This run uses the IHP SG13G2 PDK with a modified .lib file. The gates' delay, capacitance and power values were changed, so the results differ from those of the original IHP SG13G2. The other PDK files (.lef, .gds, wire RC) are unchanged.

<file path="src/rtl/text_blit_controller_pkg.sv">
// Shared constants, state encoding and small helpers for the glyph blitter.
// Cell geometry and framebuffer pitch live here so a text-clear block can reuse them.
package text_pkg;

    localparam int CHAR_WIDTH   = 20;
    localparam int CHAR_HEIGHT  = 30;
    localparam int SCREEN_WIDTH = 680;
    localparam int TEXT_TOP     = 240;
    localparam int COLS         = 32;
    localparam int MAX_CHARS    = 240;

    localparam int ADDR_W     = 19;
    localparam int ROM_ADDR_W = 11;
    localparam int INDEX_W    = 8;
    localparam int GLYPH_W    = 6;
    localparam int COUNT_W    = 5;

    localparam logic [7:0] FG_COLOR = 8'hFF;
    localparam logic [7:0] BG_COLOR = 8'h00;

    typedef enum logic [2:0] {
        IDLE,
        BASE,
        FETCH,
        WAIT,
        DRAW,
        DONE,
        ERR
    } blit_state_t;

    function automatic logic [ROM_ADDR_W-1:0] romAddress(input logic [GLYPH_W-1:0] glyph,
                                                         input logic [COUNT_W-1:0] row);
        return ROM_ADDR_W'(glyph) * ROM_ADDR_W'(CHAR_HEIGHT) + ROM_ADDR_W'(row);
    endfunction

    // Leftmost pixel is the MSB, so shifting by the column brings it to the top bit.
    function automatic logic [7:0] pixelColor(input logic [CHAR_WIDTH-1:0] bits,
                                              input logic [COUNT_W-1:0] col);
        logic [CHAR_WIDTH-1:0] shifted;
        shifted = bits << col;
        return shifted[CHAR_WIDTH-1] ? FG_COLOR : BG_COLOR;
    endfunction

endpackage

</file>
<file path="src/rtl/text_blit_controller_if.sv">
// Request, glyph-ROM and framebuffer-write signals of the blitter in one bundle.
// The slave modport is the blitter itself; master is its surroundings.
interface text_blit_controller_if;
    import text_pkg::*;

    logic                    req_valid;
    logic                    req_ready;
    logic [INDEX_W-1:0]      req_index;
    logic [GLYPH_W-1:0]      req_glyph;
    logic [ROM_ADDR_W-1:0]   rom_addr;
    logic [CHAR_WIDTH-1:0]   rom_data;
    logic                    fb_we;
    logic [ADDR_W-1:0]       fb_addr;
    logic [7:0]              fb_data;
    logic                    fb_grant;
    logic                    busy;
    logic                    done;
    logic                    err;

    modport slave (
        input  req_valid, req_index, req_glyph, rom_data, fb_grant,
        output req_ready, rom_addr, fb_we, fb_addr, fb_data, busy, done, err
    );

    modport master (
        output req_valid, req_index, req_glyph, rom_data, fb_grant,
        input  req_ready, rom_addr, fb_we, fb_addr, fb_data, busy, done, err
    );

endinterface

</file>
<file path="src/rtl/text_cell_base.sv">
// Combinational map from a text cell index to the pixel address of its top-left corner.
module text_cell_base
    import text_pkg::*;
(
    input  logic [INDEX_W-1:0] index,
    output logic [ADDR_W-1:0]  base
);

    logic [ADDR_W-1:0] line;
    logic [ADDR_W-1:0] column;

    always_comb begin
        line   = ADDR_W'(index) / ADDR_W'(COLS);
        column = ADDR_W'(index) % ADDR_W'(COLS);
        base   = (ADDR_W'(TEXT_TOP) + line * ADDR_W'(CHAR_HEIGHT)) * ADDR_W'(SCREEN_WIDTH)
               + column * ADDR_W'(CHAR_WIDTH);
    end

endmodule

</file>
<file path="src/rtl/text_blit_controller.sv">
// Draws one glyph into the text region: fetches each ROM row, then writes its
// pixels through the shared framebuffer port, advancing only on arbiter grant.
module text_blit_controller
    import text_pkg::*;
(
    input  logic clock,
    input  logic reset,
    text_blit_controller_if.slave bus
);

    localparam logic [COUNT_W-1:0] LAST_ROW  = COUNT_W'(CHAR_HEIGHT - 1);
    localparam logic [COUNT_W-1:0] LAST_COL  = COUNT_W'(CHAR_WIDTH - 1);
    localparam logic [INDEX_W-1:0] MAX_INDEX = INDEX_W'(MAX_CHARS);

    blit_state_t           state;
    logic [INDEX_W-1:0]    indexReg;
    logic [GLYPH_W-1:0]    glyphReg;
    logic [ADDR_W-1:0]     rowBase;
    logic [ADDR_W-1:0]     cellBase;
    logic [COUNT_W-1:0]    row;
    logic [COUNT_W-1:0]    col;
    logic [CHAR_WIDTH-1:0] rowReg;

    text_cell_base cellMap (
        .index (indexReg),
        .base  (cellBase)
    );

    // rowBase starts at the cell base and steps one pitch per row, so the
    // write address is always rowBase + col without a multiplier in the loop.
    always_ff @(posedge clock) begin
        if (reset) begin
            state         <= IDLE;
            indexReg      <= '0;
            glyphReg      <= '0;
            rowBase       <= '0;
            row           <= '0;
            col           <= '0;
            rowReg        <= '0;
            bus.req_ready <= 1'b1;
            bus.rom_addr  <= '0;
            bus.fb_we     <= 1'b0;
            bus.fb_addr   <= '0;
            bus.fb_data   <= '0;
            bus.busy      <= 1'b0;
            bus.done      <= 1'b0;
            bus.err       <= 1'b0;
        end else begin
            bus.done <= 1'b0;
            bus.err  <= 1'b0;
            case (state)
                IDLE: begin
                    if (bus.req_valid) begin
                        indexReg      <= bus.req_index;
                        glyphReg      <= bus.req_glyph;
                        bus.req_ready <= 1'b0;
                        bus.busy      <= 1'b1;
                        if (bus.req_index < MAX_INDEX) begin
                            state <= BASE;
                        end else begin
                            bus.err <= 1'b1;
                            state   <= ERR;
                        end
                    end
                end
                ERR: begin
                    bus.busy      <= 1'b0;
                    bus.req_ready <= 1'b1;
                    state         <= IDLE;
                end
                BASE: begin
                    rowBase      <= cellBase;
                    row          <= '0;
                    bus.rom_addr <= romAddress(glyphReg, '0);
                    state        <= FETCH;
                end
                FETCH: begin
                    state <= WAIT;
                end
                WAIT: begin
                    rowReg      <= bus.rom_data;
                    col         <= '0;
                    bus.fb_we   <= 1'b1;
                    bus.fb_addr <= rowBase;
                    bus.fb_data <= pixelColor(bus.rom_data, '0);
                    state       <= DRAW;
                end
                DRAW: begin
                    if (bus.fb_grant) begin
                        if (col == LAST_COL) begin
                            bus.fb_we <= 1'b0;
                            if (row == LAST_ROW) begin
                                bus.done <= 1'b1;
                                state    <= DONE;
                            end else begin
                                row          <= row + 1'b1;
                                rowBase      <= rowBase + ADDR_W'(SCREEN_WIDTH);
                                bus.rom_addr <= romAddress(glyphReg, row + 1'b1);
                                state        <= FETCH;
                            end
                        end else begin
                            col         <= col + 1'b1;
                            bus.fb_addr <= bus.fb_addr + ADDR_W'(1);
                            bus.fb_data <= pixelColor(rowReg, col + 1'b1);
                        end
                    end
                end
                DONE: begin
                    bus.busy      <= 1'b0;
                    bus.req_ready <= 1'b1;
                    state         <= IDLE;
                end
                default: begin
                    bus.fb_we     <= 1'b0;
                    bus.busy      <= 1'b0;
                    bus.req_ready <= 1'b1;
                    state         <= IDLE;
                end
            endcase
        end
    end

endmodule

</file>
<file path="src/flat_wrapper.sv">
// flat-port wrapper written by rule: the top's interface ports become plain ports
module text_blit_controller_flat import text_pkg::*;
  (clock, reset, bus_req_valid, bus_req_index, bus_req_glyph, bus_rom_data, bus_fb_grant, bus_req_ready, bus_rom_addr, bus_fb_we, bus_fb_addr, bus_fb_data, bus_busy, bus_done, bus_err);
  text_blit_controller_if bus_i ();
  input  logic clock;
  input  logic reset;
  input wire logic [$bits(bus_i.req_valid)-1:0] bus_req_valid;
  input wire logic [$bits(bus_i.req_index)-1:0] bus_req_index;
  input wire logic [$bits(bus_i.req_glyph)-1:0] bus_req_glyph;
  input wire logic [$bits(bus_i.rom_data)-1:0] bus_rom_data;
  input wire logic [$bits(bus_i.fb_grant)-1:0] bus_fb_grant;
  output wire logic [$bits(bus_i.req_ready)-1:0] bus_req_ready;
  output wire logic [$bits(bus_i.rom_addr)-1:0] bus_rom_addr;
  output wire logic [$bits(bus_i.fb_we)-1:0] bus_fb_we;
  output wire logic [$bits(bus_i.fb_addr)-1:0] bus_fb_addr;
  output wire logic [$bits(bus_i.fb_data)-1:0] bus_fb_data;
  output wire logic [$bits(bus_i.busy)-1:0] bus_busy;
  output wire logic [$bits(bus_i.done)-1:0] bus_done;
  output wire logic [$bits(bus_i.err)-1:0] bus_err;
  assign bus_i.req_valid = bus_req_valid;
  assign bus_i.req_index = bus_req_index;
  assign bus_i.req_glyph = bus_req_glyph;
  assign bus_i.rom_data = bus_rom_data;
  assign bus_i.fb_grant = bus_fb_grant;
  assign bus_req_ready = bus_i.req_ready;
  assign bus_rom_addr = bus_i.rom_addr;
  assign bus_fb_we = bus_i.fb_we;
  assign bus_fb_addr = bus_i.fb_addr;
  assign bus_fb_data = bus_i.fb_data;
  assign bus_busy = bus_i.busy;
  assign bus_done = bus_i.done;
  assign bus_err = bus_i.err;
  text_blit_controller u_core (.clock(clock), .reset(reset), .bus(bus_i));
endmodule
</file>
<file path="config.mk">
export PLATFORM = ihp-sg13g2
export DESIGN_NAME = text_blit_controller_flat
export DESIGN_NICKNAME = d
export VERILOG_FILES = /design/src/rtl/text_blit_controller_pkg.sv /design/src/rtl/text_blit_controller_if.sv /design/src/rtl/text_cell_base.sv /design/src/rtl/text_blit_controller.sv /design/src/flat_wrapper.sv
export SDC_FILE = /design/constraint.sdc
export NUM_CORES = 1
export LEC_CHECK = 0
export BUFFER_PORTS_ARGS = -buffer_cell sg13g2_buf_2
export CAP_MARGIN = 20
export CORE_MARGIN = 24
export CORE_UTILIZATION = 31
export CTS_CLUSTER_SIZE = 5
export DETAILED_ROUTE_END_ITERATION = 8
export GPL_ROUTABILITY_DRIVEN = 0
export LIB_FILES = /design/modified/sg13g2_stdcell_typ_1p20V_25C.lib
export PLACE_DENSITY = 0.59
export REMOVE_ABC_BUFFERS = 1
export SETUP_SLACK_MARGIN = 0.4
export SYNTH_ARGS = -nofsm -noshare
export SYNTH_HDL_FRONTEND = slang
export SYNTH_SLANG_ARGS = --single-unit
</file>
<file path="constraint.sdc">
create_clock -name clock -period 1.39 [get_ports clock]
set_clock_uncertainty 0.2 [all_clocks]
set_input_delay 0.0695 -clock clock [delete_from_list [all_inputs] [get_ports clock]]
set_output_delay 0.0695 -clock clock [all_outputs]
set_load 0.05 [all_outputs]
</file>
<file path="ihp-sg13g2_excerpts/config.mk">
# Excerpt of ihp-sg13g2/config.mk
# The design's config.mk overrides what is set with ?=.
export DONT_USE_CELLS += \
sg13g2_lgcp_1 \
sg13g2_sighold \
sg13g2_slgcp_1 \
sg13g2_dfrbp_2
export IO_PLACER_V ?= Metal2
export IO_PLACER_H ?= Metal3
export MIN_ROUTING_LAYER    ?= Metal2
export MAX_ROUTING_LAYER    ?= Metal5
</file>
<file path="ihp-sg13g2_excerpts/tech.lef">
# Excerpt of ihp-sg13g2/lef/sg13g2_tech.lef
LAYER Metal2
  TYPE ROUTING ;
  DIRECTION VERTICAL ;
  PITCH 0.48 ;
  WIDTH 0.20 ;
END Metal2
LAYER Metal3
  TYPE ROUTING ;
  DIRECTION HORIZONTAL ;
  PITCH 0.42 ;
  WIDTH 0.20 ;
END Metal3
LAYER Metal4
  TYPE ROUTING ;
  DIRECTION VERTICAL ;
  PITCH 0.48 ;
  WIDTH 0.20 ;
END Metal4
LAYER Metal5
  TYPE ROUTING ;
  DIRECTION HORIZONTAL ;
  PITCH 0.42 ;
  WIDTH 0.20 ;
END Metal5
# Excerpt of ihp-sg13g2/lef/sg13g2_stdcell.lef
SITE CoreSite
  CLASS CORE ;
  SIZE 0.48 BY 3.78 ;
END CoreSite
</file>
<file path="ihp-sg13g2_excerpts/setRC.tcl">
# Excerpt of ihp-sg13g2/setRC.tcl
# kohm/um and pF/um, for estimates until the routed wires are extracted.
set_layer_rc -layer Metal2 -resistance 2.53519E-03 -capacitance 1.69121E-04
set_layer_rc -layer Metal3 -resistance 1.54329E-03 -capacitance 1.82832E-04
set_layer_rc -layer Metal4 -resistance 6.31424E-04 -capacitance 1.66454E-04
set_layer_rc -layer Metal5 -resistance 6.84051E-04 -capacitance 8.57431E-05
set_wire_rc -signal -resistance 2.07259E-03 -capacitance 1.73072E-04
set_wire_rc -clock -resistance 2.48603E-03 -capacitance 1.44812E-04
</file>
<file path="ihp-sg13g2_excerpts/modified/cells.lib">
/* modified .lib: these are not the original PDK's values */
/* Excerpt of the modified library that the flow read. Cells: for some kinds of gate, the type with
   the most total area after synthesis of run 1. Some cells of the worst setup path after synthesis
   of run 1 are included. Some of that path's arcs have their delay table, with only the index
   points near the path's slews and loads. Where several tables fit an arc's edges, the slowest sets
   its delay; tables that set no delay on this path are left out. Further tables are examples, with
   their first few index points only. Other cells, attributes and tables are omitted. */
/* /design/modified/sg13g2_stdcell_typ_1p20V_25C.lib (modified) */
library (sg13g2_stdcell_typ_1p20V_25C) {
  delay_model : table_lookup;
  capacitive_load_unit (1,pf);
  leakage_power_unit : "1pW";
  time_unit : "1ns";
  voltage_unit : "1V";
  nom_voltage : 1.2;
  power_lut_template (POWER_7x7ds1) {
    variable_1 : input_transition_time;
    variable_2 : total_output_net_capacitance;
  }
  lu_table_template (TIMING_DELAY_7x7ds1) {
    variable_1 : input_net_transition;
    variable_2 : total_output_net_capacitance;
  }
  power_lut_template (passive_POWER_7x1ds1) {
    variable_1 : input_transition_time;
  }
  cell (sg13g2_a21oi_1) {
    area : 9.072;
    cell_leakage_power : 91.5816;
    pin (Y) {
      direction : "output";
      function : "!((A1*A2)+B1)";
      timing () {
        related_pin : "B1";
        timing_sense : negative_unate;
        timing_type : combinational;
        when : "(A1 * !A2)";
        cell_fall (TIMING_DELAY_7x7ds1) {
          index_1 ("0.0186, 0.0966");
          index_2 ("0.001, 0.0234, 0.039");
          values ( \
            "0.0207028, 0.0691484, 0.101444", \
            "0.0409651, 0.112086, 0.147202" \
          );
        }
      }
      internal_power () {
        related_pin : "B1";
        rise_power (POWER_7x7ds1) {
          index_1 ("0.0186, 0.0966");
          index_2 ("0.001, 0.0234");
          values ( \
            "0.0015213, 0.00182483", \
            "0.00148097, 0.00165601" \
          );
        }
      }
    }
    pin (A1) {
      direction : "input";
      capacitance : 0.002381;
    }
    pin (A2) {
      direction : "input";
      capacitance : 0.0024091;
    }
    pin (B1) {
      direction : "input";
      capacitance : 0.00227385;
    }
  }
  cell (sg13g2_and2_1) {
    area : 9.072;
    cell_leakage_power : 88.0704;
    pin (X) {
      direction : "output";
      function : "(A*B)";
    }
    pin (A) {
      direction : "input";
      capacitance : 0.00261884;
    }
    pin (B) {
      direction : "input";
      capacitance : 0.0026122;
    }
  }
  cell (sg13g2_and4_1) {
    area : 14.5152;
    pin (X) {
      direction : "output";
      function : "(A*B*C*D)";
      timing () {
        related_pin : "C";
        timing_sense : positive_unate;
        timing_type : combinational;
        cell_rise (TIMING_DELAY_7x7ds1) {
          index_1 ("0.0966, 0.174");
          index_2 ("0.001, 0.0234");
          values ( \
            "0.126268, 0.190567", \
            "0.142882, 0.208064" \
          );
        }
      }
    }
    pin (A) {
      direction : "input";
      capacitance : 0.00244086;
    }
    pin (B) {
      direction : "input";
      capacitance : 0.00257066;
    }
    pin (C) {
      direction : "input";
      capacitance : 0.00256593;
    }
    pin (D) {
      direction : "input";
      capacitance : 0.00257412;
    }
  }
  cell (sg13g2_buf_1) {
    area : 7.2576;
    cell_leakage_power : 66.1902;
    pin (X) {
      direction : "output";
      function : "A";
      timing () {
        related_pin : "A";
        timing_sense : positive_unate;
        timing_type : combinational;
        cell_rise (TIMING_DELAY_7x7ds1) {
          index_1 ("0.0186, 0.0966");
          index_2 ("0.001, 0.0234, 0.039");
          values ( \
            "0.0288265, 0.0668827, 0.0921568", \
            "0.0481251, 0.0865522, 0.111867" \
          );
        }
      }
    }
    pin (A) {
      direction : "input";
      capacitance : 0.00228602;
    }
  }
  cell (sg13g2_dfrbpq_1) {
    area : 48.9888;
    cell_leakage_power : 408.413;
    pin (Q) {
      direction : "output";
      function : "IQ";
      timing () {
        related_pin : "CLK";
        timing_sense : non_unate;
        timing_type : rising_edge;
        cell_rise (TIMING_DELAY_7x7ds1) {
          index_1 ("0.0186, 0.0966, 0.174");
          index_2 ("0.039, 0.0648");
          values ( \
            "0.217195, 0.276128", \
            "0.24857, 0.30721", \
            "0.26951, 0.328141" \
          );
        }
      }
    }
    pin (CLK) {
      direction : "input";
      capacitance : 0.00227114;
      internal_power () {
        rise_power (passive_POWER_7x1ds1) {
          index_1 ("0.0186, 0.0966, 0.174");
          values ( \
            "0.00729089, 0.00703593, 0.00705335" \
          );
        }
      }
    }
    pin (D) {
      direction : "input";
      capacitance : 0.00116409;
    }
    pin (RESET_B) {
      direction : "input";
      capacitance : 0.00417106;
    }
    ff (IQ,IQN) {
      clear : "RESET_B'";
      clocked_on : "CLK";
      next_state : "D";
    }
  }
  cell (sg13g2_inv_1) {
    area : 5.4432;
    cell_leakage_power : 54.8128;
    pin (Y) {
      direction : "output";
      function : "!(A)";
      timing () {
        related_pin : "A";
        timing_sense : negative_unate;
        timing_type : combinational;
        cell_rise (TIMING_DELAY_7x7ds1) {
          index_1 ("0.0186, 0.0966, 0.174");
          index_2 ("0.001, 0.0234");
          values ( \
            "0.0183026, 0.0755582", \
            "0.0354517, 0.113367", \
            "0.0440188, 0.143317" \
          );
        }
      }
    }
    pin (A) {
      direction : "input";
      capacitance : 0.00309685;
    }
  }
  cell (sg13g2_mux4_1) {
    area : 38.1024;
    cell_leakage_power : 371.98;
    pin (X) {
      direction : "output";
      function : "(A0*(!S0*!S1))+(A1*(S0*!S1))+(A2*(!S0*S1))+(A3*(S0*S1))";
      timing () {
        related_pin : "A0";
        timing_sense : positive_unate;
        timing_type : combinational;
        cell_rise (TIMING_DELAY_7x7ds1) {
          index_1 ("0.0186, 0.0966, 0.174");
          index_2 ("0.001, 0.0234, 0.039");
          values ( \
            "0.151242, 0.238893, 0.288356", \
            "0.187491, 0.275289, 0.324772", \
            "0.217803, 0.306645, 0.35615" \
          );
        }
      }
    }
    pin (A0) {
      direction : "input";
      capacitance : 0.00203115;
    }
    pin (A1) {
      direction : "input";
      capacitance : 0.00201461;
    }
    pin (A2) {
      direction : "input";
      capacitance : 0.00203017;
    }
    pin (A3) {
      direction : "input";
      capacitance : 0.00207525;
    }
    pin (S0) {
      direction : "input";
      capacitance : 0.00602161;
    }
    pin (S1) {
      direction : "input";
      capacitance : 0.00366318;
    }
  }
  cell (sg13g2_nand2_1) {
    area : 7.2576;
    cell_leakage_power : 75.5584;
    pin (Y) {
      direction : "output";
      function : "!(A*B)";
      internal_power () {
        related_pin : "B";
        rise_power (POWER_7x7ds1) {
          index_1 ("0.0186, 0.0966, 0.174");
          index_2 ("0.001, 0.0234, 0.039");
          values ( \
            "0.00218669, 0.00235208, 0.00232441", \
            "0.00201568, 0.00219948, 0.00220531", \
            "0.0021461, 0.00213035, 0.00217195" \
          );
        }
      }
    }
    pin (A) {
      direction : "input";
      capacitance : 0.00259734;
    }
    pin (B) {
      direction : "input";
      capacitance : 0.00268031;
    }
  }
  cell (sg13g2_nand3_1) {
    area : 9.072;
    pin (Y) {
      direction : "output";
      function : "!(A*B*C)";
      timing () {
        related_pin : "B";
        timing_sense : negative_unate;
        timing_type : combinational;
        cell_fall (TIMING_DELAY_7x7ds1) {
          index_1 ("0.174, 0.3294, 0.6408");
          index_2 ("0.001, 0.0234");
          values ( \
            "0.09933, 0.262249", \
            "0.123128, 0.317783", \
            "0.156105, 0.40756" \
          );
        }
      }
    }
    pin (A) {
      direction : "input";
      capacitance : 0.00259179;
    }
    pin (B) {
      direction : "input";
      capacitance : 0.00270854;
    }
    pin (C) {
      direction : "input";
      capacitance : 0.00268125;
    }
  }
  cell (sg13g2_nor2_1) {
    area : 7.2576;
    cell_leakage_power : 63.0219;
    pin (Y) {
      direction : "output";
      function : "!(A+B)";
    }
    pin (A) {
      direction : "input";
      capacitance : 0.00231092;
    }
    pin (B) {
      direction : "input";
      capacitance : 0.00221849;
    }
  }
  cell (sg13g2_nor3_1) {
    area : 9.072;
    pin (Y) {
      direction : "output";
      function : "!(A+B+C)";
      timing () {
        related_pin : "C";
        timing_sense : negative_unate;
        timing_type : combinational;
        cell_rise (TIMING_DELAY_7x7ds1) {
          index_1 ("0.0966, 0.174");
          index_2 ("0.001, 0.0234");
          values ( \
            "0.079928, 0.28532", \
            "0.0963977, 0.315647" \
          );
        }
      }
    }
    pin (A) {
      direction : "input";
      capacitance : 0.00228834;
    }
    pin (B) {
      direction : "input";
      capacitance : 0.00229692;
    }
    pin (C) {
      direction : "input";
      capacitance : 0.00220306;
    }
  }
  cell (sg13g2_o21ai_1) {
    area : 9.072;
    cell_leakage_power : 116.509;
    pin (Y) {
      direction : "output";
      function : "!((A1+A2)*B1)";
      timing () {
        related_pin : "A2";
        timing_sense : negative_unate;
        timing_type : combinational;
        cell_rise (TIMING_DELAY_7x7ds1) {
          index_1 ("0.0186, 0.0966, 0.174");
          index_2 ("0.001, 0.0234");
          values ( \
            "0.03626, 0.134146", \
            "0.0544964, 0.156235", \
            "0.067296, 0.177813" \
          );
        }
      }
    }
    pin (A1) {
      direction : "input";
      capacitance : 0.00330412;
    }
    pin (A2) {
      direction : "input";
      capacitance : 0.00327379;
    }
    pin (B1) {
      direction : "input";
      capacitance : 0.00314544;
    }
  }
  cell (sg13g2_or2_1) {
    area : 9.072;
    cell_leakage_power : 109.15;
    pin (X) {
      direction : "output";
      function : "(A+B)";
      timing () {
        related_pin : "A";
        timing_sense : positive_unate;
        timing_type : combinational;
        cell_rise (TIMING_DELAY_7x7ds1) {
          index_1 ("0.0186, 0.0966, 0.174");
          index_2 ("0.001, 0.0234, 0.039");
          values ( \
            "0.0445297, 0.0966494, 0.130961", \
            "0.073889, 0.126422, 0.160776", \
            "0.0928226, 0.146043, 0.180364" \
          );
        }
      }
    }
    pin (A) {
      direction : "input";
      capacitance : 0.00204906;
    }
    pin (B) {
      direction : "input";
      capacitance : 0.00190661;
    }
  }
  cell (sg13g2_tiehi) {
    area : 7.2576;
    cell_leakage_power : 44.1302;
    pin (L_HI) {
      direction : "output";
      function : "1";
    }
  }
  cell (sg13g2_xnor2_1) {
    area : 14.5152;
    cell_leakage_power : 109.07;
    pin (Y) {
      direction : "output";
      function : "!(A^B)";
      timing () {
        related_pin : "A";
        timing_sense : non_unate;
        timing_type : combinational;
        cell_rise (TIMING_DELAY_7x7ds1) {
          index_1 ("0.0186, 0.0966, 0.174");
          index_2 ("0.001, 0.0234, 0.039");
          values ( \
            "0.0348135, 0.119306, 0.176862", \
            "0.0524402, 0.139893, 0.197683", \
            "0.0633902, 0.157675, 0.215964" \
          );
        }
      }
    }
    pin (A) {
      direction : "input";
      capacitance : 0.00624019;
    }
    pin (B) {
      direction : "input";
      capacitance : 0.00564802;
    }
  }
}
</file>
The following results are with the modified .lib, not the original.
Yosys cells after proc, flatten, opt, wreduce, memory -nomap -nowiden
Index checks and enable logic that the tools add are counted.

operators by class
  magnitude comparators = 1
  mux-type cells = 38
  reductions and logical operators = 13
  bitwise logic cells = 7
  eq/ne operators = 13
  shifts and indexed selects = 1
  $add $sub $neg = 7
  multipliers = 4

operator list
  operator                count
  $mux 19                 5
  $pmux 19 s2             2
  $mux 11                 3
  $mux 8                  4
  $mux 5                  5
  $pmux 11 s2             1
  $pmux 5 s2              2
  $shl 20x5->20           1
  $add 19x1->19 const B   1
  $add 19x10->19          1
  $add 19x10->19 const B  1
  $mul 9x7->16 const B    1
  $pmux 8 s2              1
  $mux 3                  5
  $pmux 3 s5              1
  $add 11x5->11           1
  $add 5x1->5 const B     2
  $eq 5x5->1 const B      2
  $mul 6x4->10 const B    1
  $add 8x8->9 const A     1
  $eq 3x3->1 const B      3
  $reduce_and 3->1        3
  $lt 8x8->1 const B      1
  $mul 5x3->8 const B     1
  other kinds (16)        35

storage, ports and cells
  word-level logic and storage cells = 99
  output and inout bits = 43
  register bits after elaboration = 109

Depth between registers and ports, before layout
Gate-level depths: netlist of run 1.

  depth after elaboration = 6
  depth in mapped cells = 12
  depth with buffers taken out = 9

Cells and area by module
A second synthesis of run 1 with hierarchy kept.

second synthesis, totals
  cell total of the unflattened synthesis = 926
  area total of the unflattened synthesis = 12576.3 um^2

by module, submodules not included
  module                area an instance (um^2)  cells an instance  times used
  text_blit_controller  11747.2                  851                1
  text_cell_base        829.1                    75                 1

Worst setup path before layout of run 1
OpenSTA, ideal clock, no wires.

  kind = reg2reg
  start point = register, netlist name u_core.bus.fb_addr[1]
  end point = register, netlist name u_core.bus.fb_addr[15]
  stages on the path, launching flop included = 11
  arrival time = 1.243 ns
  setup time = 0.094 ns
  clock period less this slack = 1.537 ns
  slack = -0.147 ns
  cell sequence = dfrbpq_1 > nand3_1 > nor4_2 > and4_1 > buf_1 > and2_1 > nand3_1 > nor3_1 > a21oi_1 > o21ai_1 > and2_1

between the ends
  cells in the longest elaborated chain, start to end = 4

ends and longest elaborated chain
  element        line                         text
  $add 19x1->19  text_blit_controller.sv:103  bus.fb_addr <= bus.fb_addr + ADDR_W'(1);
  $mux 19        text_blit_controller.sv:90   if (col == LAST_COL) begin
  $mux 19        text_blit_controller.sv:89   if (bus.fb_grant) begin
  $pmux 19 s2    text_blit_controller.sv:51   case (state)

Every way passes these cells. The select of a mux whose other input is x is not followed.
A chain may end at the register's enable or synchronous reset.

Worst setup path after layout of run 1
  start point = register u_core.indexReg[1]
  end point = register u_core.rowBase[9]

between the ends
  cells in the longest elaborated chain, start to end = 3

ends and longest elaborated chain
  element                   line                        text
  start: declaration        text_blit_controller.sv:16  logic [INDEX_W-1:0] indexReg;
  start signal: assignment  text_blit_controller.sv:54  indexReg <= bus.req_index;
  $mul 5x3->8               text_cell_base.sv:16        + column * ADDR_W'(CHAR_WIDTH);
  $add 19x10->19            text_cell_base.sv:16
  $pmux 19 s2               text_blit_controller.sv:51
  end signal: assignment    text_blit_controller.sv:72  rowBase <= cellBase;
  end signal: assignment    text_blit_controller.sv:97  rowBase <= rowBase + ADDR_W'(SCREEN_WIDTH);
  end: declaration          text_blit_controller.sv:18  logic [ADDR_W-1:0] rowBase;

Every way passes these cells.

Cells and area after synthesis of run 1, for the excerpt's cell types
cells by type
  library cell      count  total area (um^2)
  dfrbpq_1          99     4849.9
  nand2_1           125    907.2
  a21oi_1           97     880.0
  o21ai_1           92     834.6
  nor2_1            90     653.2
  buf_1             75     544.3
  xnor2_1           20     290.3
  nand3_1           25     226.8
  and2_1            24     217.7
  inv_1             28     152.4
  nor3_1            15     136.1
  mux4_1            3      114.3
  and4_1            7      101.6
  or2_1             10     90.7
  tiehi             1      7.3
  other types (22)  190    2266.6
  total             901    12273.1

Worst setup path after synthesis of run 1, arc by arc
OpenSTA, ideal clock, no wires.

launch
  kind = reg2reg
  clock arrival at the launching flip-flop = 0.0000 ns

arcs
  library cell  pins      edge in and out  slew at the input (ns)  output load (pF)  cell delay (ns)  output arrival (ns)
  dfrbpq_1      CLK -> Q  rise -> rise     0.0000                  0.0629            0.2644           0.2644
  nand3_1       B -> Y    rise -> fall     0.2145                  0.0111            0.1825           0.4469
  nor4_2        C -> Y    fall -> rise     0.1388                  0.0087            0.1715           0.6184
  and4_1        C -> X    rise -> rise     0.1449                  0.0023            0.1404           0.7589
  buf_1         A -> X    rise -> rise     0.0312                  0.0162            0.0579           0.8168
  and2_1        B -> X    rise -> rise     0.0438                  0.0114            0.0870           0.9038
  nand3_1       C -> Y    rise -> fall     0.0490                  0.0047            0.0926           0.9964
  nor3_1        C -> Y    fall -> rise     0.0976                  0.0023            0.0923           1.0887
  a21oi_1       B1 -> Y   rise -> fall     0.0814                  0.0031            0.0432           1.1320
  o21ai_1       A2 -> Y   fall -> rise     0.0413                  0.0027            0.0489           1.1809
  and2_1        B -> X    rise -> rise     0.0413                  0.0012            0.0618           1.2428

end of the path
  arrival time = 1.2428 ns
  data required time = 1.0961 ns
  slack = -0.1466 ns

The following results are with the modified .lib, not the original.
==> results of run 1 <==
==> power by group through the flow <==
stage | logic, W | registers [W] | clock network, W
final | 0.00199 | 0.00280 | 0.00285
after global routing | 0.00216 | 0.00282 | 0.00306
after CTS | 0.00172 | 0.00280 | 0.00293
after detailed placement | 0.00127 | 0.00281 | 0
after global placement | 0.00126 | 0.00280 | 0
after floorplan | 0.000612 | 0.00293 | 0
==> worst min path at each step <==
stage                              to  cells past startpoint              startpoint
2_1_floorplan  u_core.bus.fb_addr[16]                      1                   reset
3_3_place_gp        u_core.rowReg[14]                      3        bus_rom_data[14]
3_5_place_dp         u_core.rowReg[9]                      3         bus_rom_data[9]
4_1_cts              u_core.rowReg[9]                      4         bus_rom_data[9]
5_1_grt              u_core.rowReg[9]                      4         bus_rom_data[9]
6_report       u_core.bus.rom_addr[9]                      2  u_core.bus.rom_addr[9]
==> registers in the layout, indices dropped and copies added (netlist names) <==
register              count
u_core.bus.done           1
u_core.bus.fb_data        1
u_core.bus.fb_we          1
u_core.bus.req_ready      1
u_core.indexReg           8
u_core.rowReg            20
u_core.glyphReg           6
u_core.row                5
u_core.state              3
u_core.bus.fb_addr       19
u_core.bus.busy           1
u_core.bus.rom_addr      10
u_core.bus.err            1
u_core.col                5
u_core.rowBase           17
==> kinds of logic (layout without fill, tap and decap cells) <==
logic type	after synthesis	in the layout	share of synthesized area [%]
multiplexers	9	9	1.83
AO/OA/AOI/OAI	260	260	21.0
flip-flops	99	99	39.5
XOR/XNOR	25	25	2.96
buffers and inverters	123	487	7.67
AND/OR/NAND/NOR	384	384	27.0
other	1	99	0.0591
==> layout make-up <==
cell class / count / area, um^2 / area share, %
Sequential cell: 99 / 4870 / 25.9
Inverter: 28 / 165 / 0.879
Timing Repair Buffer: 429 / 5090 / 27.1
Multi-Input combinational cell: 678 / 7090 / 37.8
Clock buffer: 30 / 844 / 4.49
Tie cell: 99 / 719 / 3.83
==> worst min-delay path, delay by kind of cell, from the launching register on <==
| kind | cells | cell delay (ps) |
|---|---|---|
| compound gates | 1 | 30 |
| flops | 1 | 140 |
| simple gates | 1 | 40 |
==> timing repair <==
action	in CTS	in global routing
gates resized for setup	212	123
hold endpoints to repair	56	0
setup buffers	62	45
hold buffers	38	0
setup endpoints to repair	93	94
pin swaps	94	96
==> per-layer routing <==
layer,global-route usage (%),wire length (um),vias up
Metal3,10.3,12900,169
Metal2,16.0,16800,3342
Metal4,0,701,12
Metal5,0,32,-
Metal1,-,-,3991
==> Yosys cell counts, drive strengths merged <==
master	n
nor2b	14
inv	28
xnor2	20
a21oi	97
xor2	5
nor2	94
nand2	127
nand3b	12
a22oi	36
dfrbpq	99
and4	7
or4	2
or2	11
mux2	6
or3	3
a221oi	15
nand2b	22
nor3	17
mux4	3
tiehi	1
and2	24
nand4	10
nand3	25
o21ai	92
buf	95
nor4	7
and3	9
a21o	20
==> through the flow <==
step | power, W | instances | setup WS, ps | cell area (um^2) | utilization [%]
detailed placement | 0.00407 | 1188 | -108 | 14400 | 37.7
CTS | 0.00746 | 1318 | -98.8 | 17600 | 46.0
finish | 0.00764 | 1363 | -133 | 18800 | 49.0
global route | 0.00803 | 1363 | -233 | 18800 | 49.0
floorplan | 0.00354 | 904 | -1010 | 12200 | -
global placement | 0.00406 | 1188 | -63.3 | 14400 | 37.7
==> flow_summary.json, run 1 <==
{
  "cts_tree": "done",
  "worst_hold_slack_ps": 32.6,
  "firstDrtPassIters": 5,
  "cpPeakStageDelay_ps": 160,
  "crit_slowest_cell": "a221oi_1",
  "num_vias": 7514,
  "synth_area_mm2": 0.0123,
  "cpMostUsedCell": "buf_1",
  "nWellTaps": 0,
  "die-area_mm2": 0.0610,
  "grt_pass1_vias": 7554,
  "ys_seq_elements": 99,
  "top_level_ports": 81,
  "cts_buffers": 17,
  "final_cell_mix": "buf_1 (199), buf_2 (142), tiehi (99)",
  "crit_buf_inv": 7,
  "power.internal_w": 0.00575,
  "die_x_um": 247,
  "max_clock_freq_mhz": 657,
  "antennaDiodeCount": 0,
  "drtIter0Drc": 371,
  "hp-class": "register to register",
  "grt_max_degree": 17,
  "slew_headroom_pct": 91.7,
  "report.final.hold_viol_count": 0,
  "cts_sinks": 99,
  "cp-startpoint": "u_core.indexReg[1]",
  "critPathKind": "register to register",
  "overflow": 0,
  "grt_pass1_wl_mm": 47.2,
  "clk_pin_slew_ps": 10,
  "vias_per_cell": 5.51,
  "r2r_setup_slack_ps": -130,
  "reg2reg_depth": 16,
  "drive_above_1_share_pct": 27.6,
  "min_period_over_period_pct": 110,
  "crit_path_end": "u_core.rowBase[9]",
  "path_cells": "buf_2 -> a21o_1 -> nand4_1 -> buf_1 -> buf_1 -> buf_1 -> buf_1 -> nand4_1 -> buf_1 -> o21ai_1 -> nand2_1 -> a221oi_1 -> a221oi_1 -> buf_2 -> xnor2_1 -> a221oi_1",
  "synth.area.top_cells": "dfrbpq_1 (40%), nand2_1 (7.4%), a21oi_1 (7.2%)",
  "drtAntennaViolNets": 0,
  "layout_setup_ws_ps": -133,
  "cp_max_fo": 6,
  "tns_ps": -371,
  "grt_usage_pct": 6.42,
  "tightest_slew_ps": 209,
  "r2r_end": "u_core.rowBase[9]",
  "wl_mm": 30.4,
  "synth_warnings": 1,
  "place.detailed.hpwl_mm": 21.9,
  "pwr-share-clk_pct": 37.3,
  "synth.top_cell.area_share_pct": 39.5,
  "power.density_mw_per_mm2": 407,
  "pwr-share-seq_pct": 36.7,
  "syn_area_per_cell_um2": 13.6,
  "rows": 51,
  "coreArea_mm2": 0.0383,
  "critPathRequiredTime_ps": 1230,
  "chipHeight_um": 247,
  "mostFrequentLayoutCell": "buf_1",
  "leakage_nw": 1020,
  "syn_to_final_growth_pct": 53.0,
  "wl_per_cell_um": 22.3,
  "ys_seq_area_share_pct": 39.5,
  "violations": "max-fanout violations, negative setup slack",
  "end_kind": "register",
  "outcome": "complete, but fails checks",
  "path_depth": 16,
  "initial_core_util_pct": 32.0,
  "clk_latency_ps": 170,
  "postSynthCellCount": 901,
  "portBuffers": 80,
  "ir_worst_vdd_mv": 13.3,
  "cpLargestDelayFamily": "compound AO/OA/AOI/OAI gates",
  "htree_levels": 4,
  "reg2reg_from": "u_core.indexReg[1]",
  "cp_data_arrival_time_ps": 1370,
  "clockBufferDepth": 2,
  "cts-root-buf": "buf_8",
  "yosys.area.top_type": "dfrbpq_1",
  "fin_crit_ps": 1520,
  "route.detailed.drc": 0,
  "switching_share_pct": 24.8,
  "worstSetupStartpointType": "register",
  "slew_violations": 0,
  "antenna_found_initial": 0,
  "rsz0062_at_grt": "yes",
  "yosysUniqueCellTypes": 37,
  "fill_cells": 2265,
  "setup_viol": 6,
  "drv_fanout": 1,
  "drv_cap": 0,
  "layout.nets": 1390,
  "combPwrFrac_pct": 26.0,
  "switchingPower_w": 0.00189
}
(Power assumes the default switching activity.)
==> run 2: changes to the inputs <==
--- a/config.mk
+++ b/config.mk
@@ -13,7 +13,7 @@
 export DETAILED_ROUTE_END_ITERATION = 8
 export GPL_ROUTABILITY_DRIVEN = 0
 export LIB_FILES = /design/modified/sg13g2_stdcell_typ_1p20V_25C.lib
-export PLACE_DENSITY = 0.59
+export PLACE_DENSITY_LB_ADDON = 0.3
 export REMOVE_ABC_BUFFERS = 1
 export SETUP_SLACK_MARGIN = 0.4
 export SYNTH_ARGS = -nofsm -noshare
The following results are with the modified .lib, not the original.
==> flow_summary.json, run 2 (same netlist as run 1, synthesis figures left out) <==
{
  "syn_to_final_growth_pct": 51.9,
  "fill_cells": 2313,
  "worstSetupStartpointType": "register",
  "reg2reg_from": "u_core.indexReg[3]",
  "die-area_mm2": 0.0610,
  "cpMostUsedCell": "buf_1",
  "wl_mm": 30.8,
  "layout_setup_ws_ps": -79.4,
  "hp-start": "u_core.bus.rom_addr[9]",
  "drv_fanout": 1,
  "nWellTaps": 0,
  "switching_share_pct": 24.7,
  "grt_use_metal3_pct": 10.3,
  "wl_per_cell_um": 22.3,
  "critPathKind": "register to register",
  "antenna_found_initial": 0,
  "rsz0062_at_grt": "yes",
  "gr-max-usage-layer": "Metal2",
  "outcome": "complete, but fails checks",
  "clockBufferDepth": 2,
  "portBuffers": 80,
  "power.internal_w": 0.00573,
  "chipHeight_um": 247,
  "path_cells": "buf_2 -> a21o_1 -> nand2b_1 -> and4_1 -> buf_1 -> buf_1 -> a21oi_1 -> o21ai_1 -> nand3_1 -> nand4_1 -> mux2_1 -> a221oi_1",
  "drv_cap": 0,
  "leakage_nw": 1010,
  "mostFrequentLayoutCell": "buf_1",
  "grtUsagemetal2_pct": 16.1,
  "combPwrFrac_pct": 25.7,
  "cpLargestDelayFamily": "simple AND/OR/NAND/NOR gates",
  "power.density_mw_per_mm2": 408,
  "switchingPower_w": 0.00188,
  "antennaDiodeCount": 0,
  "crit_buf_inv": 3,
  "min_period_over_period_pct": 106,
  "finalPower_w": 0.00761,
  "reg_top3": "u_core.rowReg (20), u_core.bus.fb_addr (19), u_core.rowBase (17)",
  "cp-startpoint": "u_core.indexReg[3]",
  "pwr-share-clk_pct": 37.5,
  "initial_core_util_pct": 32.0,
  "route.detailed.drc": 0,
  "rows": 51,
  "cp_max_fo": 4,
  "cts_tree": "done",
  "slew_violations": 0,
  "vias_per_cell": 5.48,
  "die_x_um": 247,
  "grt_pass1_vias": 7582,
  "firstDrtPassIters": 5,
  "tightest_slew_ps": 187,
  "clk_pin_slew_ps": 10,
  "coreArea_mm2": 0.0383,
  "max_clock_freq_mhz": 681,
  "cts_sinks": 99,
  "hp-class": "register to register",
  "max_flop_register": "u_core.rowReg",
  "slew_headroom_pct": 92.5,
  "pwr-share-seq_pct": 36.8,
  "grt_usage_pct": 6.46,
  "setup_viol": 5,
  "tns_ps": -177,
  "fin_crit_ps": 1470,
  "drtAntennaViolNets": 0,
  "num_vias": 7556,
  "clk_latency_ps": 170,
  "cts_buffers": 17,
  "drtIter0Drc": 410,
  "cpPeakStageDelay_ps": 180,
  "end_kind": "register",
  "ir_worst_vdd_mv": 23.5,
  "cts-root-buf": "buf_8",
  "layout.nets": 1407,
  "top_level_ports": 81,
  "violations": "max-fanout violations, negative setup slack",
  "largest_register_ffs": 20,
  "htree_levels": 4,
  "crit_slowest_cell": "mux2_1",
  "final_cell_mix": "buf_1 (224), buf_2 (132), tiehi (99)",
  "overflow": 0,
  "critPathRequiredTime_ps": 1240,
  "cp_data_arrival_time_ps": 1320,
  "grt_max_degree": 17,
  "drive_above_1_share_pct": 26.8,
  "grt_pass1_wl_mm": 47.3,
  "place.detailed.hpwl_mm": 21.6,
  "globalRoutemetal4Util_pct": 0,
  "report.final.hold_viol_count": 0
}
## run 2: changes by cell type in the layout (fill, tap and decap cells not counted), moves of 4 or more
cell,delta
buf_1,+25
buf_16,-10
buf_2,-10
buf_8,+8
nand2_1,-6
nand2_2,+6
buf_4,+5
a21oi_1,+4
a21oi_2,-4
## run 2: layer usage
layer	routed length, um	share of wire (%)	vias up
Metal5	12	0.039	-
Metal4	875	2.8	2
Metal3	13000	42	165
Metal2	16900	55	3349
Metal1	-	-	4040
## run 2: repair_timing
item / in CTS / in global routing
hold buffers: 37 / 0
setup buffers: 83 / 40
hold endpoints to repair: 57 / 0
endpoints found under the setup margin: 89 / 99
gates resized for setup: 204 / 107
pin swaps: 98 / 71
## run 2: worst min-delay path: cells and delay by family (launching register included)
kind	cells	cell delay, ps
AO/OA/AOI/OAI	1	30
flip-flops	1	140
AND/OR/NAND/NOR	1	40
## run 2: final cells by class
type | count | area [um^2] | share of cell area, %
sequential | 99 | 4870 | 26.1
tie | 99 | 719 | 3.85
timing repair buffer | 446 | 4970 | 26.7
multi-input combinational | 678 | 7080 | 38.0
inverter | 28 | 158 | 0.847
clock buffer | 30 | 844 | 4.53
## run 2: power groups by stage
stage / clock network, W / registers [W] / logic, W
floorplan: 0 / 0.00293 / 0.000612
global placement: 0 / 0.00280 / 0.00127
detailed placement: 0 / 0.00281 / 0.00127
CTS: 0.00292 / 0.00280 / 0.00178
global route: 0.00305 / 0.00282 / 0.00213
finish: 0.00285 / 0.00280 / 0.00195
## run 2: final timing paths
kind / to / slack [ps] / depth (start not counted)
min: u_core.bus.rom_addr[9] / 30 / 2
min reg2reg: u_core.bus.rom_addr[9] / 30 / 2
max reg2reg: u_core.rowBase[8] / -80 / 12
max: u_core.rowBase[8] / -80 / 12
## run 2: per-stage QoR
step	std cells	worst slack, ps	area (um^2)	util, %	hold WS [ps]
floorplan	904	-1010	12200	-	-86.2
global placement	1190	-66.1	14500	37.8	-1.38
detailed placement	1190	-101	14500	37.8	1.17
CTS	1340	-88.3	17800	46.4	15.9
global route	1380	-174	18600	48.7	5.62
finish	1380	-79.4	18600	48.7	33.3
==> run 3: changes to the inputs <==
--- a/config.mk
+++ b/config.mk
@@ -5,6 +5,7 @@
 export SDC_FILE = /design/constraint.sdc
 export NUM_CORES = 1
 export LEC_CHECK = 0
+export ABC_AREA = 1
 export BUFFER_PORTS_ARGS = -buffer_cell sg13g2_buf_2
 export CAP_MARGIN = 20
 export CORE_MARGIN = 24
The following results are with the modified .lib, not the original.
==> flow_summary.json, run 3 <==
{
  "coreArea_mm2": 0.0348,
  "cts_tree": "done",
  "path_cells": "nor2_2 -> nand2b_2 -> xnor2_1 -> xnor2_1 -> xnor2_1 -> nor2_2 -> inv_2 -> nand2_2 -> xnor2_1 -> inv_1 -> nor2_2 -> nand2_2 -> nor2_2 -> nand3_1 -> a21o_1 -> inv_1",
  "rows": 49,
  "synth_warnings": 1,
  "portBuffers": 80,
  "reg2reg_depth": 16,
  "initial_core_util_pct": 31.5,
  "fill_cells": 2021,
  "cpLargestDelayFamily": "simple AND/OR/NAND/NOR gates",
  "num_vias": 6912,
  "firstDrtPassIters": 5,
  "report.final.hold_viol_count": 0,
  "reg2reg_from": "u_core.glyphReg[1]",
  "synth_common_cells": "o21ai_1 (123), a21oi_1 (118), inv_1 (115)",
  "drtIter0Drc": 312,
  "worst_hold_slack_ps": 35.1,
  "outcome": "complete, but fails checks",
  "grt_pass1_vias": 6838,
  "synth_area_mm2": 0.0110,
  "grt_usage_pct": 6.34,
  "route.detailed.drc": 0,
  "syn_to_final_growth_pct": 60.3,
  "worstSetupStartpointType": "register",
  "yosysUniqueCellTypes": 28,
  "overflow": 0,
  "syn_area_per_cell_um2": 13.7,
  "min_path_cells": 4,
  "cpPeakStageDelay_ps": 160,
  "layout_setup_ws_ps": -147,
  "tns_ps": -1140,
  "synthMostInstantiatedCell": "o21ai_1",
  "tightest_slew_ps": 278,
  "ys_seq_area_share_pct": 44.3,
  "grt_pass1_wl_mm": 41.5,
  "hp-class": "input pin to register",
  "cp_max_fo": 3,
  "ir_worst_vdd_mv": 15.4,
  "final_cell_mix": "buf_1 (250), buf_2 (135), o21ai_1 (123)",
  "wl_metal2_mm": 15.3,
  "place.detailed.hpwl_mm": 18.6,
  "chipHeight_um": 236,
  "rsz0062_at_grt": "yes",
  "antennaDiodeCount": 0,
  "drtAntennaViolNets": 0,
  "cts-root-buf": "buf_8",
  "setup_viol": 13,
  "postSynthCellCount": 801,
  "stdcell_count": 1334,
  "mostFrequentLayoutCell": "buf_1",
  "min_period_over_period_pct": 111,
  "synth.top_cell.area_share_pct": 44.3,
  "cts_sinks": 99,
  "layout.nets": 1361,
  "crit_slowest_cell": "dfrbpq_2",
  "violations": "max-fanout violations, negative setup slack",
  "min_delay_worst_endpoint": "u_core.rowReg[16]",
  "antenna_found_initial": 0,
  "wl_mm": 27.7,
  "cp_data_arrival_time_ps": 1410,
  "slew_headroom_pct": 88.9,
  "die_x_um": 236,
  "reg_top3": "u_core.rowReg (20), u_core.bus.fb_addr (19), u_core.rowBase (17)",
  "power.density_mw_per_mm2": 570,
  "slew_violations": 0,
  "drv_cap": 0,
  "clk_pin_slew_ps": 20,
  "largest_register_ffs": 20,
  "drv_fanout": 1,
  "final_util_pct": 50.5,
  "cts_buffers": 17,
  "yosys.area.top_type": "dfrbpq_1",
  "routed-wl-metal3_mm": 11.3,
  "dr_wl_metal4_mm": 1.02,
  "drive_above_1_share_pct": 26.4,
  "dp_cells": 1119,
  "fin_crit_ps": 1540,
  "leakage_nw": 898,
  "r2r_end": "u_core.bus.rom_addr[10]",
  "r2r_setup_slack_ps": -150,
  "ys_seq_elements": 99,
  "grt_max_degree": 17,
  "clk_latency_ps": 170,
  "end_kind": "register",
  "wl_per_cell_um": 20.7,
  "top_level_ports": 81,
  "synthFlopType": "dfrbpq_1",
  "synth.area.top_cells": "dfrbpq_1 (44%), o21ai_1 (10%), a21oi_1 (9.8%)",
  "critPathRequiredTime_ps": 1260,
  "die-area_mm2": 0.0557,
  "hp-start": "bus_rom_data[16]",
  "nWellTaps": 0,
  "htree_levels": 4,
  "critPathKind": "register to register",
  "clockBufferDepth": 2,
  "top_layer": "Metal4",
  "max_flop_register": "u_core.rowReg",
  "vias_per_cell": 5.18,
  "max_clock_freq_mhz": 651,
  "crit_buf_inv": 3
}
==> run 3: cell types whose count changed after synthesis, sizes merged, moves of 15 or more <==
cell    previous run  this run
o21ai             92       123
a22oi             36        12
xnor2             20        35
and2              24         6
nand2            127        85
inv               28       115
nand2b            22         3
a21oi             97       120
buf               95        47
nor2              94        64
nand3             25        10
==> run 3: through the flow <==
step / total power (W) / cell area, um^2 / setup slack, ps
2_1_floorplan: 0.00458 / 11300 / -1360
3_3_place_gp: 0.00561 / 13400 / -154
3_5_place_dp: 0.00563 / 13400 / -183
4_1_cts: 0.00951 / 16700 / -152
5_1_grt: 0.0106 / 17600 / -246
6_report: 0.0100 / 17600 / -147
==> run 3: cells by family after synthesis <==
family | share of synthesized area, %
other | 0.0663
buffers and inverters | 8.88
xor gates and xnor gates | 6.76
DFF | 44.3
AOI/OAI and AO/OA | 24.5
and+or+nand+nor | 15.5
==> run 3: final cells by class <==
type | instances | area (um^2) | area share (%)
clock buffers | 30 | 844 | 4.81
inverters | 115 | 686 | 3.91
multi-input cells | 539 | 5680 | 32.4
flip-flops and latches | 99 | 4880 | 27.8
tie cells | 99 | 719 | 4.09
repair buffers | 452 | 4750 | 27.1
==> run 3: repair_timing <==
item,in CTS,in global routing
hold buffers,38,7
pin swaps,57,64
endpoints found under the setup margin,91,94
resized for setup,186,100
hold endpoints to repair,62,7
setup buffers,101,39
==> run 3: report_power, final <==
part | switching (W) | internal (W)
logic | 0.00203 | 0.00203
registers | 0.000169 | 0.00293
clock network | 0.000857 | 0.00199
==> run 3: routing by layer <==
layer | global-route usage [%] | vias up
Metal1 | - | 3693
Metal2 | 16.0 | 3039
Metal3 | 9.99 | 180
Metal4 | 0.0551 | 0
Metal5 | 0 | -
==> run 3: how the worst max path moves through the flow <==
stage,depth (start not counted),to,start,slack [ps]
floorplan,9,u_core.bus.fb_addr[1],u_core.state[1],-1360
global placement,16,u_core.bus.rom_addr[10],u_core.glyphReg[1],-150
detailed placement,16,u_core.bus.rom_addr[10],u_core.glyphReg[1],-180
CTS,14,u_core.bus.fb_addr[18],u_core.bus.fb_addr[1],-150
global route,14,u_core.bus.fb_addr[18],u_core.bus.fb_addr[0],-250
finish,16,u_core.bus.rom_addr[10],u_core.glyphReg[1],-150
==> run 3: worst min-delay path, delay by kind of cell <==
family                 cells  cell delay [ps]
buffers and inverters      3              270
AO/OA/AOI/OAI              1               40
